### src/rtl/serial_arith_pkg.sv
// Shared definitions for the bit-serial arithmetic units (subtractor now, adder later).
package serial_arith_pkg;

  localparam logic [1:0] ST_IDLE  = 2'd0;
  localparam logic [1:0] ST_SHIFT = 2'd1;
  localparam logic [1:0] ST_DONE  = 2'd2;

  typedef enum logic [1:0] {
    IDLE  = ST_IDLE,
    SHIFT = ST_SHIFT,
    DONE  = ST_DONE
  } state_t;

  // Bit counter width; a 1-bit operand still needs a 1-bit counter.
  function automatic int cnt_width(input int w);
    return (w > 1) ? $clog2(w) : 1;
  endfunction

endpackage

### src/rtl/full_subtractor.sv
// One-bit full subtractor: d = a - b - bin, with borrow out.
module full_subtractor (
  input  logic a,
  input  logic b,
  input  logic bin,
  output logic d,
  output logic bout
);

  assign d    = a ^ b ^ bin;
  assign bout = (~a & b) | (~(a ^ b) & bin);

endmodule

### src/rtl/serial_subtractor.sv
// Bit-serial WIDTH-bit subtractor (diff = a - b), LSB first, one bit per clock,
// framed by a start/busy/done handshake; results hold until the next operation.
module serial_subtractor
  import serial_arith_pkg::*;
#(
  parameter int WIDTH = 8
) (
  input  logic             clk,
  input  logic             rst,
  input  logic             start,
  input  logic [WIDTH-1:0] a,
  input  logic [WIDTH-1:0] b,
  output logic             busy,
  output logic             done,
  output logic [WIDTH-1:0] diff,
  output logic             bout
);

  localparam int CW = cnt_width(WIDTH);
  localparam logic [CW-1:0] LAST = CW'(WIDTH - 1);

  state_t           state_reg;
  logic [WIDTH-1:0] a_sh_reg;
  logic [WIDTH-1:0] b_sh_reg;
  logic [WIDTH-1:0] diff_reg;
  logic [WIDTH-1:0] diff_sh_next;
  logic [CW-1:0]    cnt_reg;
  logic             br_reg;
  logic             br_next;
  logic             d_bit;
  logic             bout_reg;
  logic             busy_reg;
  logic             done_reg;
  logic             accept;
  logic             shift_en;

  assign accept   = start && ((state_reg == IDLE) || (state_reg == DONE));
  assign shift_en = (state_reg == SHIFT);

  full_subtractor u_fs (
    .a    (a_sh_reg[0]),
    .b    (b_sh_reg[0]),
    .bin  (br_reg),
    .d    (d_bit),
    .bout (br_next)
  );

  // The bit shifted out of the partial result each cycle is never needed, so the
  // in-flight register only holds the upper WIDTH-1 result bits.
  generate
    if (WIDTH == 1) begin : g_w1
      assign diff_sh_next = d_bit;
    end else begin : g_wn
      logic [WIDTH-2:0] part_reg;

      assign diff_sh_next = {d_bit, part_reg};

      always_ff @(posedge clk) begin
        if (rst || accept) begin
          part_reg <= '0;
        end else if (shift_en) begin
          part_reg <= diff_sh_next[WIDTH-1:1];
        end
      end
    end
  endgenerate

  always_ff @(posedge clk) begin
    if (rst) begin
      state_reg <= IDLE;
      a_sh_reg  <= '0;
      b_sh_reg  <= '0;
      cnt_reg   <= '0;
      br_reg    <= 1'b0;
      diff_reg  <= '0;
      bout_reg  <= 1'b0;
      busy_reg  <= 1'b0;
      done_reg  <= 1'b0;
    end else begin
      case (state_reg)
        IDLE, DONE: begin
          done_reg <= 1'b0;
          if (start) begin
            a_sh_reg  <= a;
            b_sh_reg  <= b;
            cnt_reg   <= '0;
            br_reg    <= 1'b0;
            busy_reg  <= 1'b1;
            state_reg <= SHIFT;
          end else begin
            busy_reg  <= 1'b0;
            state_reg <= IDLE;
          end
        end
        SHIFT: begin
          a_sh_reg <= a_sh_reg >> 1;
          b_sh_reg <= b_sh_reg >> 1;
          br_reg   <= br_next;
          if (cnt_reg == LAST) begin
            diff_reg  <= diff_sh_next;
            bout_reg  <= br_next;
            busy_reg  <= 1'b0;
            done_reg  <= 1'b1;
            state_reg <= DONE;
          end else begin
            cnt_reg <= cnt_reg + CW'(1);
          end
        end
        default: begin
          busy_reg  <= 1'b0;
          done_reg  <= 1'b0;
          state_reg <= IDLE;
        end
      endcase
    end
  end

  assign busy = busy_reg;
  assign done = done_reg;
  assign diff = diff_reg;
  assign bout = bout_reg;

endmodule

### config.mk
export PLATFORM = ihp-sg13g2
export DESIGN_NAME = serial_subtractor
export DESIGN_NICKNAME = d
export VERILOG_FILES = /design/src/rtl/serial_arith_pkg.sv /design/src/rtl/full_subtractor.sv /design/src/rtl/serial_subtractor.sv
export SDC_FILE = /design/constraint.sdc
export NUM_CORES = 1
export LEC_CHECK = 0
export ABC_AREA = 0
export BUFFER_PORTS_ARGS = -buffer_cell sg13g2_buf_4
export CAP_MARGIN = 15
export CELL_PAD_IN_SITES_DETAIL_PLACEMENT = 1
export CELL_PAD_IN_SITES_GLOBAL_PLACEMENT = 1
export CORE_MARGIN = 22
export CORE_UTILIZATION = 40
export CTS_BUF_LIST = sg13g2_buf_4
export CTS_CLUSTER_SIZE = 8
export DETAILED_ROUTE_END_ITERATION = 8
export GPL_TIMING_DRIVEN = 0
export HOLD_SLACK_MARGIN = 0.03
export PLACE_DENSITY = 0.81
export SYNTH_ARGS = -nofsm -noshare
export SYNTH_HDL_FRONTEND = slang
export SYNTH_SLANG_ARGS = --single-unit
### constraint.sdc
create_clock -name clk -period 0.9 [get_ports clk]
set_input_delay 0.09 -clock clk [delete_from_list [all_inputs] [get_ports clk]]
set_output_delay 0.09 -clock clk [all_outputs]
set_load 0.03 [all_outputs]
== Word-level counts from Yosys, hierarchy flattened ==
Cells that the tools add are included.

* $add $sub $neg: 1
* Bitwise operators: 8
* Muxes and demuxes: 15
* Equality and inequality tests: 6
* Reduce and logical (&&, ||, !) cells: 10

{| class="wikitable"
|+ Operator list
! operator !! number
|-
| $pmux W8 S2 || 2
|-
| $mux W8 || 2
|-
| $mux W3 || 2
|-
| $pmux W3 S2 || 1
|-
| $mux W1 || 4
|-
| $ne A2 B2 Y1 const B || 2
|-
| $pmux W1 S2 || 2
|-
| $pmux W2 S2 || 1
|-
| $reduce_and A2 Y1 || 2
|-
| $reduce_or A2 Y1 || 2
|-
| $add A3 B1 Y3 const B || 1
|-
| $eq A3 B3 Y1 const B || 1
|-
| $not A1 Y1 || 3
|-
| $reduce_and A3 Y1 || 1
|-
| $and A1 B1 Y1 || 2
|-
| $eq A2 B1 Y1 const B || 1
|-
| $eq A2 B2 Y1 const B || 1
|-
| $logic_not A2 Y1 || 1
|-
| $logic_or A1 B1 Y1 || 2
|-
| $mux W2 || 1
|-
| $ne A2 B1 Y1 const B || 1
|-
| $reduce_bool A2 Y1 || 1
|-
| $xor A1 B1 Y1 || 2
|-
| $logic_and A1 B1 Y1 || 1
|-
| $or A1 B1 Y1 || 1
|}

* Output and inout bits: 11
* Word-level logic and storage cells: 50
* Register bits after elaboration: 40
* Input port bits: 19

== Longest topological paths before layout ==
Gate-level depths: netlist of the first run.

* Depth in word-level cells: 5
* Gate-level depth with buffers: 5
* Mapped depth without buffers: 4

== Hierarchy ==
Synthesis of the first run repeated with hierarchy kept, for this count alone.

* Cell total of the unflattened synthesis: 195
* Area, all modules: 3418.2 um2

{| class="wikitable"
|+ Modules (own cells, without submodules)
! module !! times used !! seq. area each (um2) !! area each (um2) !! cells each
|-
| serial_subtractor || 1 || 1910.6 || 3365.6 || 190
|-
| full_subtractor || 1 || 0.0 || 52.6 || 5
|}

== Worst setup path before layout of the first run ==
Ideal clock, no wire load.

* Kind: flip-flop to flip-flop
* From: register, netlist name busy
* To: register cnt_reg[1]
* Path buffers: 1
* Arrival: 769 ps
* Path slack: -1 ps
* Cell stages (with the launch flop): 6
* Setup time: 132 ps
* Period minus slack after synthesis: 901 ps
* Required time: 768 ps
* Cells stage by stage: dfrbpq_1 -> nor2b_2 -> buf_4 -> a21oi_1 -> o21ai_1 -> a21oi_1

{| class="wikitable"
|+ RTL lines
! item !! RTL line !! source
|-
| end signal, assigned || serial_subtractor.sv:106 || <nowiki>cnt_reg <= cnt_reg + CW'(1);</nowiki>
|-
| end, declared || serial_subtractor.sv:27 || <nowiki>logic [CW-1:0] cnt_reg;</nowiki>
|}

== Final worst setup path of the first run ==
* From: register cnt_reg[2]
* To: register bout_reg, in the netlist bout

* Cells in the longest elaborated chain, start to end: 2

{| class="wikitable"
|+ Ends and longest elaborated chain
! item !! RTL line !! source
|-
| $eq A3 B3 Y1 || serial_subtractor.sv:99 || <nowiki>if (cnt_reg == LAST) begin</nowiki>
|-
| $reduce_and A2 Y1 (no source line) || -- ||
|-
| end signal, assigned || serial_subtractor.sv:101 || <nowiki>bout_reg <= br_next;</nowiki>
|-
| end, declared || serial_subtractor.sv:31 || <nowiki>logic bout_reg;</nowiki>
|}

Every way passes these cells.
A chain may end at the register's enable or synchronous reset.

==> impl_metrics.ini, run 1 <==
[run_status]
outcome = finished with violations
violations = setup timing

[finish]
area_growth_pct = 44.65
fin_nets = 319
final_cell_mix = 39 x tiehi, 39 x buf_4, 35 x dfrbpq_1
drive_gt1_share_pct = 42.62
fillers = 546
diodes = 0

[critical_path]
cp.required_ns = 1.00
rr_startpoint = cnt_reg[2]
slowest_delay_ns = 0.21
critPathMaxFanout = 8
worst_ep_arrival_time_ns = 1.10
critPathKind = reg2reg
critical_path.startpoint_type = flip-flop
cpMaxStageDelayCell = dfrbpq_2
r2r_setup_slack_ns = -0.10
critPathTopFamily = simple AND/OR/NAND/NOR gates
cp.depth = 7
path_buf_inv = 3
worst_r2r_path_depth = 7
worst_r2r_endpoint = bout
timing.critical_path.cells = nand3_1, buf_1, nand2b_1, buf_8, buf_16, nand2_2, a21oi_1
setup.worst_path.end_class = flip-flop

[route]
wl_metal2_um = 4572
wl_um = 7509
vias = 1544
remaining_drc_errors = 0
drt_iter0_drc = 69
viasPerCell = 5.062
drtPass1Iterations = 4
antenna_left = 0
wl_metal3_um = 2871
dr_wl_metal4_um = 66
wire_per_inst_um = 24.62

[sta]
period_minus_slack_ns = 1.002
tns_ns = -1.086
fin_ws_ns = -0.1021
worst_slew_pin_slew_ns = 0.2775
finalHoldViolCount = 0
finalClockSkew_ns = 0.006061
maxSlewHeadroom_pct = 88.93
setup_viol = 24
fmax_ghz = 0.9979
finalCritPeriodShare_pct = 111.3
finalMaxSlewViolations = 0
rsz0062_at_grt = true
drv_fanout = 0

[floorplan]
rows = 24
taps = 0
fp.dieW_um = 138.2
io_pins = 30
initial_utilization_pct = 41.56
die-area_um2 = 19090
core-area_um2 = 8535
die_h_um = 138.2

[power_and_ir_drop]
clkPwrFrac_pct = 21.5
power.share.sequential_pct = 64.5
powerDensity_nw_per_um2 = 745.2
peakVddDrop_v = 0.004436
leakage_nw = 221.9
p_sw_share_pct = 18.25
intPower_mw = 3.126
comb_power_share_pct = 14.0
p_sw_mw = 0.6978

[synthesis]
synth_area_leaders = dfrbpq_1 54%, nor2_1 7.4%, mux2_1 7.2%, nand2_1 6.8%, nor3_2 6.0%
synth.mux.area_fraction_pct = 7.161
synth_warnings = 1
synth.ff_latch_count = 39
netlist_instances = 195
netlist.area_leader.share_pct = 53.86
synth_comb_area_leader = simple AND/OR/NAND/NOR gates
synth_xor_area_share_pct = 0.8184
synthSimpleGateAreaFrac_pct = 24.35
synth_compound_area_share_pct = 8.232
yosysSeqAreaShare_pct = 53.86
synth_area_um2 = 3547
synth_top_area_cell = dfrbpq_1
avgSynthCellArea_um2 = 18.19
synth_cell_types = 26

[global_route]
grt_max_degree = 9
grt_usage_pct = 5.353
antenna_found_initial = 0
grt_pass1_wl_um = 11330
gr-total-overflow = 0
grt_pass1_vias = 1714

[cts]
clock-sinks = 39
cts_root_buf = buf_4
insertion_delay_ns = 0.23
cts-buffers-inserted = 9
cts_buffer_depth = 2
cts_tree = built
clk_pin_slew_ns = 0.05
cts_max_level = 3

[placement]
place_ws_ns = -0.3422
routabilityCongestion = 0.4990
hpwl_um = 5072
portBuffers = 28

[min_path]
hold-path-cell-count = 3
hold_path.startpoint = a[7]
whs_endpoint = a_sh_reg[7]
hold_class = in2reg

[flow_run]
cap_violations = 0
-- cell type report --
cell class              instances  area (um2)  area share [%]
flip-flops and latches         39        1918           37.38
clock inverters                 7       38.10          0.7426
inverters                       1       5.443          0.1061
clock buffers                   9       130.6           2.546
repair buffers                 57       919.9           17.93
multi-input cells             140        1595           31.08
tie cells                      39       283.0           5.516
plain buffers                  13       241.3           4.703
-- cell usage after synthesis --
| cell type | instances |
|---|---|
| o21ai_1 | 1 |
| a22oi_1 | 3 |
| nand2_1 | 33 |
| nor2b_2 | 2 |
| xnor2_1 | 2 |
| nand4_1 | 1 |
| a21oi_2 | 7 |
| mux2_1 | 14 |
| nor2_1 | 36 |
| dfrbpq_1 | 39 |
| nor2_2 | 1 |
| nand3_1 | 1 |
| buf_1 | 6 |
| nand2b_1 | 4 |
| nor2b_1 | 2 |
| nand3b_1 | 1 |
| nor3_1 | 2 |
| buf_4 | 2 |
| or2_1 | 1 |
| nor3_2 | 13 |
| a21o_1 | 1 |
| inv_1 | 1 |
| buf_2 | 2 |
| a21oi_1 | 15 |
| buf_8 | 4 |
| tiehi | 1 |
-- how the worst max path moves through the flow --
stage,from,to,slack (ns)
after floorplan,busy,b_sh_reg[0],0.05
after global placement,cnt_reg[0],diff[7],-0.06
after detailed placement,busy,g_wn.part_reg[2],-0.34
after CTS,busy,b_sh_reg[3],-0.03
after global routing,cnt_reg[2],bout,-0.15
final,cnt_reg[2],bout,-0.10
-- stage by stage --
stage / hold slack, ns / total power [mW] / utilization (%) / instances / area [um2]
floorplan: 0.2184 / 2.754 / - / 233 / 3825
global placement: 0.2882 / 2.849 / 49.57 / 261 / 4231
detailed placement: 0.2929 / 2.873 / 50.60 / 273 / 4318
CTS: 0.04682 / 3.775 / 56.17 / 299 / 4794
global route: 0.04525 / 3.969 / 60.12 / 305 / 5131
finish: 0.05970 / 3.824 / 60.12 / 305 / 5131
-- timing repair --
item	4_1_cts	5_1_grt
cloned	0	0
pin swaps	3	24
resized for setup	45	43
setup endpoints to repair	35	36
hold buffers	0	0
setup buffers	13	7
-- power by group through the flow --
stage                     sequential [mW]  clock (mW)  combinational [mW]
after floorplan                      2.49           0               0.264
after global placement               2.49           0               0.354
after detailed placement             2.50           0               0.375
after CTS                            2.47       0.844               0.463
after global routing                 2.47       0.918               0.579
final                                2.47       0.820               0.536
-- metal layers --
| layer | GRT usage [%] | part of all wire [%] |
|---|---|---|
| Metal5 | 0 | 0 |
| Metal4 | 0 | 0.88 |
| Metal3 | 7.764 | 38 |
| Metal2 | 14.50 | 61 |
-- cells by family after synthesis --
group,after synthesis
simple gates,97
flops,39
compound gates,27
buf+inv,15
mux,14
xor+xnor,2
other cells,1
-- tightest hold or removal path, cell delays in order --
cell,delay [ns]
buf_4,0.06
a22oi_1,0.07
nor2_1,0.04
Power figures use the tool's default switching activity.
==> run 2: changes to the inputs <==
Settings changed: ABC_AREA 0 to 1, PLACE_DENSITY 0.81 to 0.83.
==> impl_metrics.ini, run 2 <==
[run_status]
outcome = finished with violations
violations = setup timing

[floorplan]
rows = 23
die_h_um = 133.8
io_pins = 30
initial_utilization_pct = 41.51
taps = 0
core-area_um2 = 7762
fp.dieW_um = 133.8
die-area_um2 = 17890

[critical_path]
critPathKind = reg2reg
critPathTopFamily = buffers and inverters
setup.worst_path.end_class = flip-flop
path_buf_inv = 5
cp.required_ns = 1.01
worst_path_most_repeated_cell = buf_8
cpMaxStageDelayCell = dfrbpq_2
worst_ep_arrival_time_ns = 1.01
critical_path.startpoint_type = flip-flop
critPathMaxFanout = 8
timing.critical_path.cells = inv_4, nor2_2, buf_8, inv_8, buf_2, buf_8, o21ai_1, nor3_2
slowest_delay_ns = 0.20

[route]
wl_metal3_um = 2992
wire_per_inst_um = 24.06
antenna_left = 0
viasPerCell = 5.365
wl_metal2_um = 4355
wl_um = 7386
remaining_drc_errors = 0
drtPass1Iterations = 4
top_layer = Metal4
vias = 1647
dr_wl_metal4_um = 38
drt_iter0_drc = 67

[cts]
insertion_delay_ns = 0.23
cts_tree = built
cts_root_buf = buf_4
cts_max_level = 3
cts-buffers-inserted = 9
clk_pin_slew_ns = 0.04
cts_buffer_depth = 2
clock-sinks = 39

[placement]
place_ws_ns = -0.3857
routabilityCongestion = 0.4717
portBuffers = 29
hpwl_um = 5196
dp.cells = 276

[synthesis]
synth_compound_area_share_pct = 15.03
synth_xor_area_share_pct = 0.4505
yosysMostFrequentCell = dfrbpq_1
yosysSeqAreaShare_pct = 59.29
synthSimpleGateAreaFrac_pct = 19.09
synth_top_area_cell = dfrbpq_1
synth_common_cells = 39 x dfrbpq_1, 33 x o21ai_1, 27 x nor3_1
netlist_instances = 197
synth_cell_types = 17
synth_area_um2 = 3222
ys.flop_type = dfrbpq_1
synth_area_leaders = dfrbpq_1 59%, o21ai_1 9.3%, nor3_1 7.6%, a21oi_1 5.1%, nor2_1 4.3%
synth.ff_latch_count = 39
avgSynthCellArea_um2 = 16.36
synth.mux.area_fraction_pct = 0
synth_comb_area_leader = simple AND/OR/NAND/NOR gates
netlist.area_leader.share_pct = 59.29
synth_warnings = 1

[sta]
fin_ws_ns = -0.002520
maxSlewHeadroom_pct = 93.16
finalMaxSlewViolations = 0
setup_viol = 2
worst_slew_pin_slew_ns = 0.1715
fmax_ghz = 1.108
finalCritPeriodShare_pct = 100.3
drv_fanout = 0
finalClockSkew_ns = 0.009905
finalHoldViolCount = 0
tns_ns = -0.003611
timing.hold.ws_ns = 0.06913
period_minus_slack_ns = 0.9025
rsz0062_at_grt = true

[power_and_ir_drop]
peakVddDrop_v = 0.004509
leakage_nw = 194.1
powerDensity_nw_per_um2 = 821.8

[global_route]
grt_pass1_wl_um = 10860
gr-total-overflow = 0
grt_usage_pct = 5.636
grt_pass1_vias = 1690
antenna_found_initial = 0
grt_max_degree = 9

[finish]
fin_nets = 321
final_cell_mix = 39 x tiehi, 38 x buf_4, 37 x dfrbpq_1
drive_gt1_share_pct = 23.45
diodes = 0
area_growth_pct = 41.84
final_cells = 307
final_common_cell = tiehi
final_util_pct = 58.88

[min_path]
hold_class = in2reg

[flow_run]
cap_violations = 0
==> run 2: cell count changes after synthesis, moves of 3 or more <==
| cell | before | now |
|---|---|---|
| nand2b_1 | 4 | 0 |
| o21ai_1 | 1 | 33 |
| buf_8 | 4 | 0 |
| nor3_2 | 13 | 0 |
| mux2_1 | 14 | 0 |
| nand2_1 | 33 | 12 |
| a21oi_1 | 15 | 18 |
| a21oi_2 | 7 | 0 |
| nor3_1 | 2 | 27 |
| nand3_1 | 1 | 8 |
| inv_1 | 1 | 19 |
| nor2_1 | 36 | 19 |
==> run 2: layer usage <==
metal / up-vias / track usage, %
Metal1: 873 / -
Metal5: - / 0
Metal3: 12 / 8.342
Metal4: 0 / 0
Metal2: 762 / 15.07
==> run 2: worst register-to-register path, delay by kind of cell, from the launching register on <==
kind / cells / stage delay [ns]
and+or+nand+nor: 2 / 0.13
DFF: 1 / 0.20
buffers and inverters: 5 / 0.35
AOI/OAI and AO/OA: 1 / 0.11
==> run 2: logic make-up after synthesis <==
group | Yosys count
and+or+nand+nor | 73
AOI/OAI and AO/OA | 53
DFF | 39
buffers and inverters | 30
xor gates and xnor gates | 1
other | 1
==> run 2: final cells by class <==
class	count	area, um2
Buffer	7	88.91
Clock buffer	9	130.6
Clock inverter	7	38.10
Fill cell	539	3192
Inverter	21	139.7
Multi-Input combinational cell	127	1152
Sequential cell	39	1914
Tie cell	39	283.0
Timing Repair Buffer	58	823.7
==> run 2: path summary, 6_finish.rpt <==
| kind | startpoint | to | slack [ns] | cells past startpoint |
|---|---|---|---|---|
| worst min-delay path | rst | diff[7] | 0.07 | 3 |
| worst max-delay path | busy | a_sh_reg[2] | -0.003 | 8 |
| worst min register to register | diff[4] | diff[4] | 0.29 | 2 |
| worst max register to register | busy | a_sh_reg[2] | -0.003 | 8 |
==> run 2: where the power goes <==
part / switching (mW) / internal (mW) / total, mW
logic: 0.228 / 0.206 / 0.434
clock network: 0.431 / 0.391 / 0.822
registers: 0.0394 / 2.46 / 2.50
total: 0.698 / 3.06 / 3.76
==> run 2: metrics by stage <==
step / total power, mW / instance area, um2
6_report: 3.756 / 4570
5_1_grt: 3.902 / 4570
3_3_place_gp: 2.810 / 3921
2_1_floorplan: 2.703 / 3500
3_5_place_dp: 2.836 / 4008
4_1_cts: 3.726 / 4394
==> run 2: what timing repair did <==
action	CTS	global route
endpoints found under the setup margin	35	30
setup buffers	5	10
pin swaps	11	12
hold buffers	1	1
endpoints found under the hold margin	4	1
resized for setup	35	13
==> run 3: changes to the inputs <==
Settings changed: ABC_AREA 1 to default, CAP_MARGIN 15 to 20, PLACE_DENSITY 0.83 to 0.81.
Clock period 0.9 ns to 1.1 ns, I/O delays scaled along.
==> impl_metrics.ini, run 3 (same netlist as run 1, synthesis figures left out) <==
[run_status]
outcome = finished, final reports clean

[sta]
maxSlewHeadroom_pct = 89.02
worst_slew_pin_slew_ns = 0.2752
fin_ws_ns = 0.07262
finalClockSkew_ns = 0.004515
tns_ns = 0
drv_fanout = 0
setup_viol = 0
timing.hold.ws_ns = 0.07624
finalHoldViolCount = 0
period_minus_slack_ns = 1.027
finalCritPeriodShare_pct = 93.40
finalMaxSlewViolations = 0
fmax_ghz = 0.9733

[route]
viasPerCell = 5.053
drtPass1Iterations = 4
wire_per_inst_um = 23.22
remaining_drc_errors = 0
drt_iter0_drc = 58
wl_um = 6618
vias = 1440
antenna_left = 0

[critical_path]
slowest_delay_ns = 0.21
cpMaxStageDelayCell = dfrbpq_2
path_buf_inv = 4
critPathTopFamily = buffers and inverters
worst_path_most_repeated_cell = buf_4
cp.required_ns = 1.20
critical_path.startpoint_type = flip-flop
critPathMaxFanout = 8
critPathKind = reg2reg
worst_ep_arrival_time_ns = 1.12
timing.critical_path.cells = nor2b_2, buf_4, buf_4, buf_8, buf_2, nor2_1, nor3_2
setup.worst_path.end_class = flip-flop

[power_and_ir_drop]
finalPower_mw = 2.960
peakVddDrop_v = 0.005954
powerDensity_nw_per_um2 = 656.5
leakage_nw = 250.6

[global_route]
grt_usage_pct = 5.153
antenna_found_initial = 0
gr-total-overflow = 0
grt_max_degree = 9
grt_pass1_vias = 1665
grt_pass1_wl_um = 10790

[floorplan]
die-area_um2 = 19090
io_pins = 30
fp.dieW_um = 138.2
taps = 0
die_h_um = 138.2
rows = 24
initial_utilization_pct = 41.56
core-area_um2 = 8535

[finish]
fillers = 579
multi_input_area_um2 = 1439
final_common_cell = buf_4
diodes = 0
regArea_um2 = 1912
fin_nets = 305
final_cell_mix = 44 x buf_4, 39 x tiehi, 38 x dfrbpq_1
area_growth_pct = 27.11
drive_gt1_share_pct = 26.67

[flow_run]
cap_violations = 0

[placement]
place_ws_ns = -0.1663
routabilityCongestion = 0.4877
portBuffers = 28
hpwl_um = 5186

[cts]
cts_max_level = 3
holdBufCountCts = 0
clk_pin_slew_ns = 0.04
clock-sinks = 39
cts_root_buf = buf_4
cts_tree = built
cts_buffer_depth = 2
cts-buffers-inserted = 9
insertion_delay_ns = 0.23

[min_path]
hold_class = in2reg
-- run 3: cell count changes in the layout (fill, tap and decap cells not counted), moves of 7 or more --
cell,previous run,this run
nor3_1,23,2
nand2_1,11,33
nor2_1,19,36
mux2_1,0,14
inv_1,24,2
o21ai_1,33,1
nor3_2,4,13
nand3_1,8,1
-- run 3: repair_timing --
action | CTS | global route
resized for setup | 6 | 5
endpoints found under the hold margin | 0 | 0
setup buffers | 1 | 1
pin swaps | 0 | 1
endpoints found under the setup margin | 19 | 26
-- run 3: worst reg2reg max path: cells and delay by family, from the launching register on --
kind,cells,stage delay (ns)
simple gates,3,0.27
flops,1,0.21
buf+inv,4,0.42
-- run 3: path summary, 6_finish.rpt --
path | from | endpoint | slack [ns] | cells after the start
setup / recovery | busy | b_sh_reg[2] | 0.07 | 7
hold / removal | b[7] | b_sh_reg[7] | 0.08 | 3
hold reg to reg | done | done | 0.31 | 2
setup reg to reg | busy | b_sh_reg[2] | 0.07 | 7
-- run 3: final cells by class --
class                      instances  share of cell area [%]
multi-input combinational        140                   31.91
timing repair buffer              42                   12.15
inverter                           1                  0.1207
tie                               39                   6.278
buffer                            14                   4.105
sequential                        39                   42.41
clock inverter                     1                  0.1207
clock buffer                       9                   2.897
-- run 3: power breakdown --
group	total [mW]	switching [mW]	internal (mW)
logic	0.320	0.157	0.163
clock network	0.621	0.318	0.302
registers	2.02	0.0256	1.99
total	2.96	0.500	2.46
-- run 3: routing by layer --
metal   track usage (%)  wire length [um]
Metal4                0                20
Metal3            7.399              2740
Metal5                0                 0
Metal2            14.07              3857
-- run 3: per-stage QoR --
stage	instance area, um2	std cells	utilization (%)
after floorplan	3823	233	-
after global placement	4229	261	49.55
after detailed placement	4316	273	50.57
after CTS	4474	284	52.42
after global routing	4509	285	52.83
final	4509	285	52.83
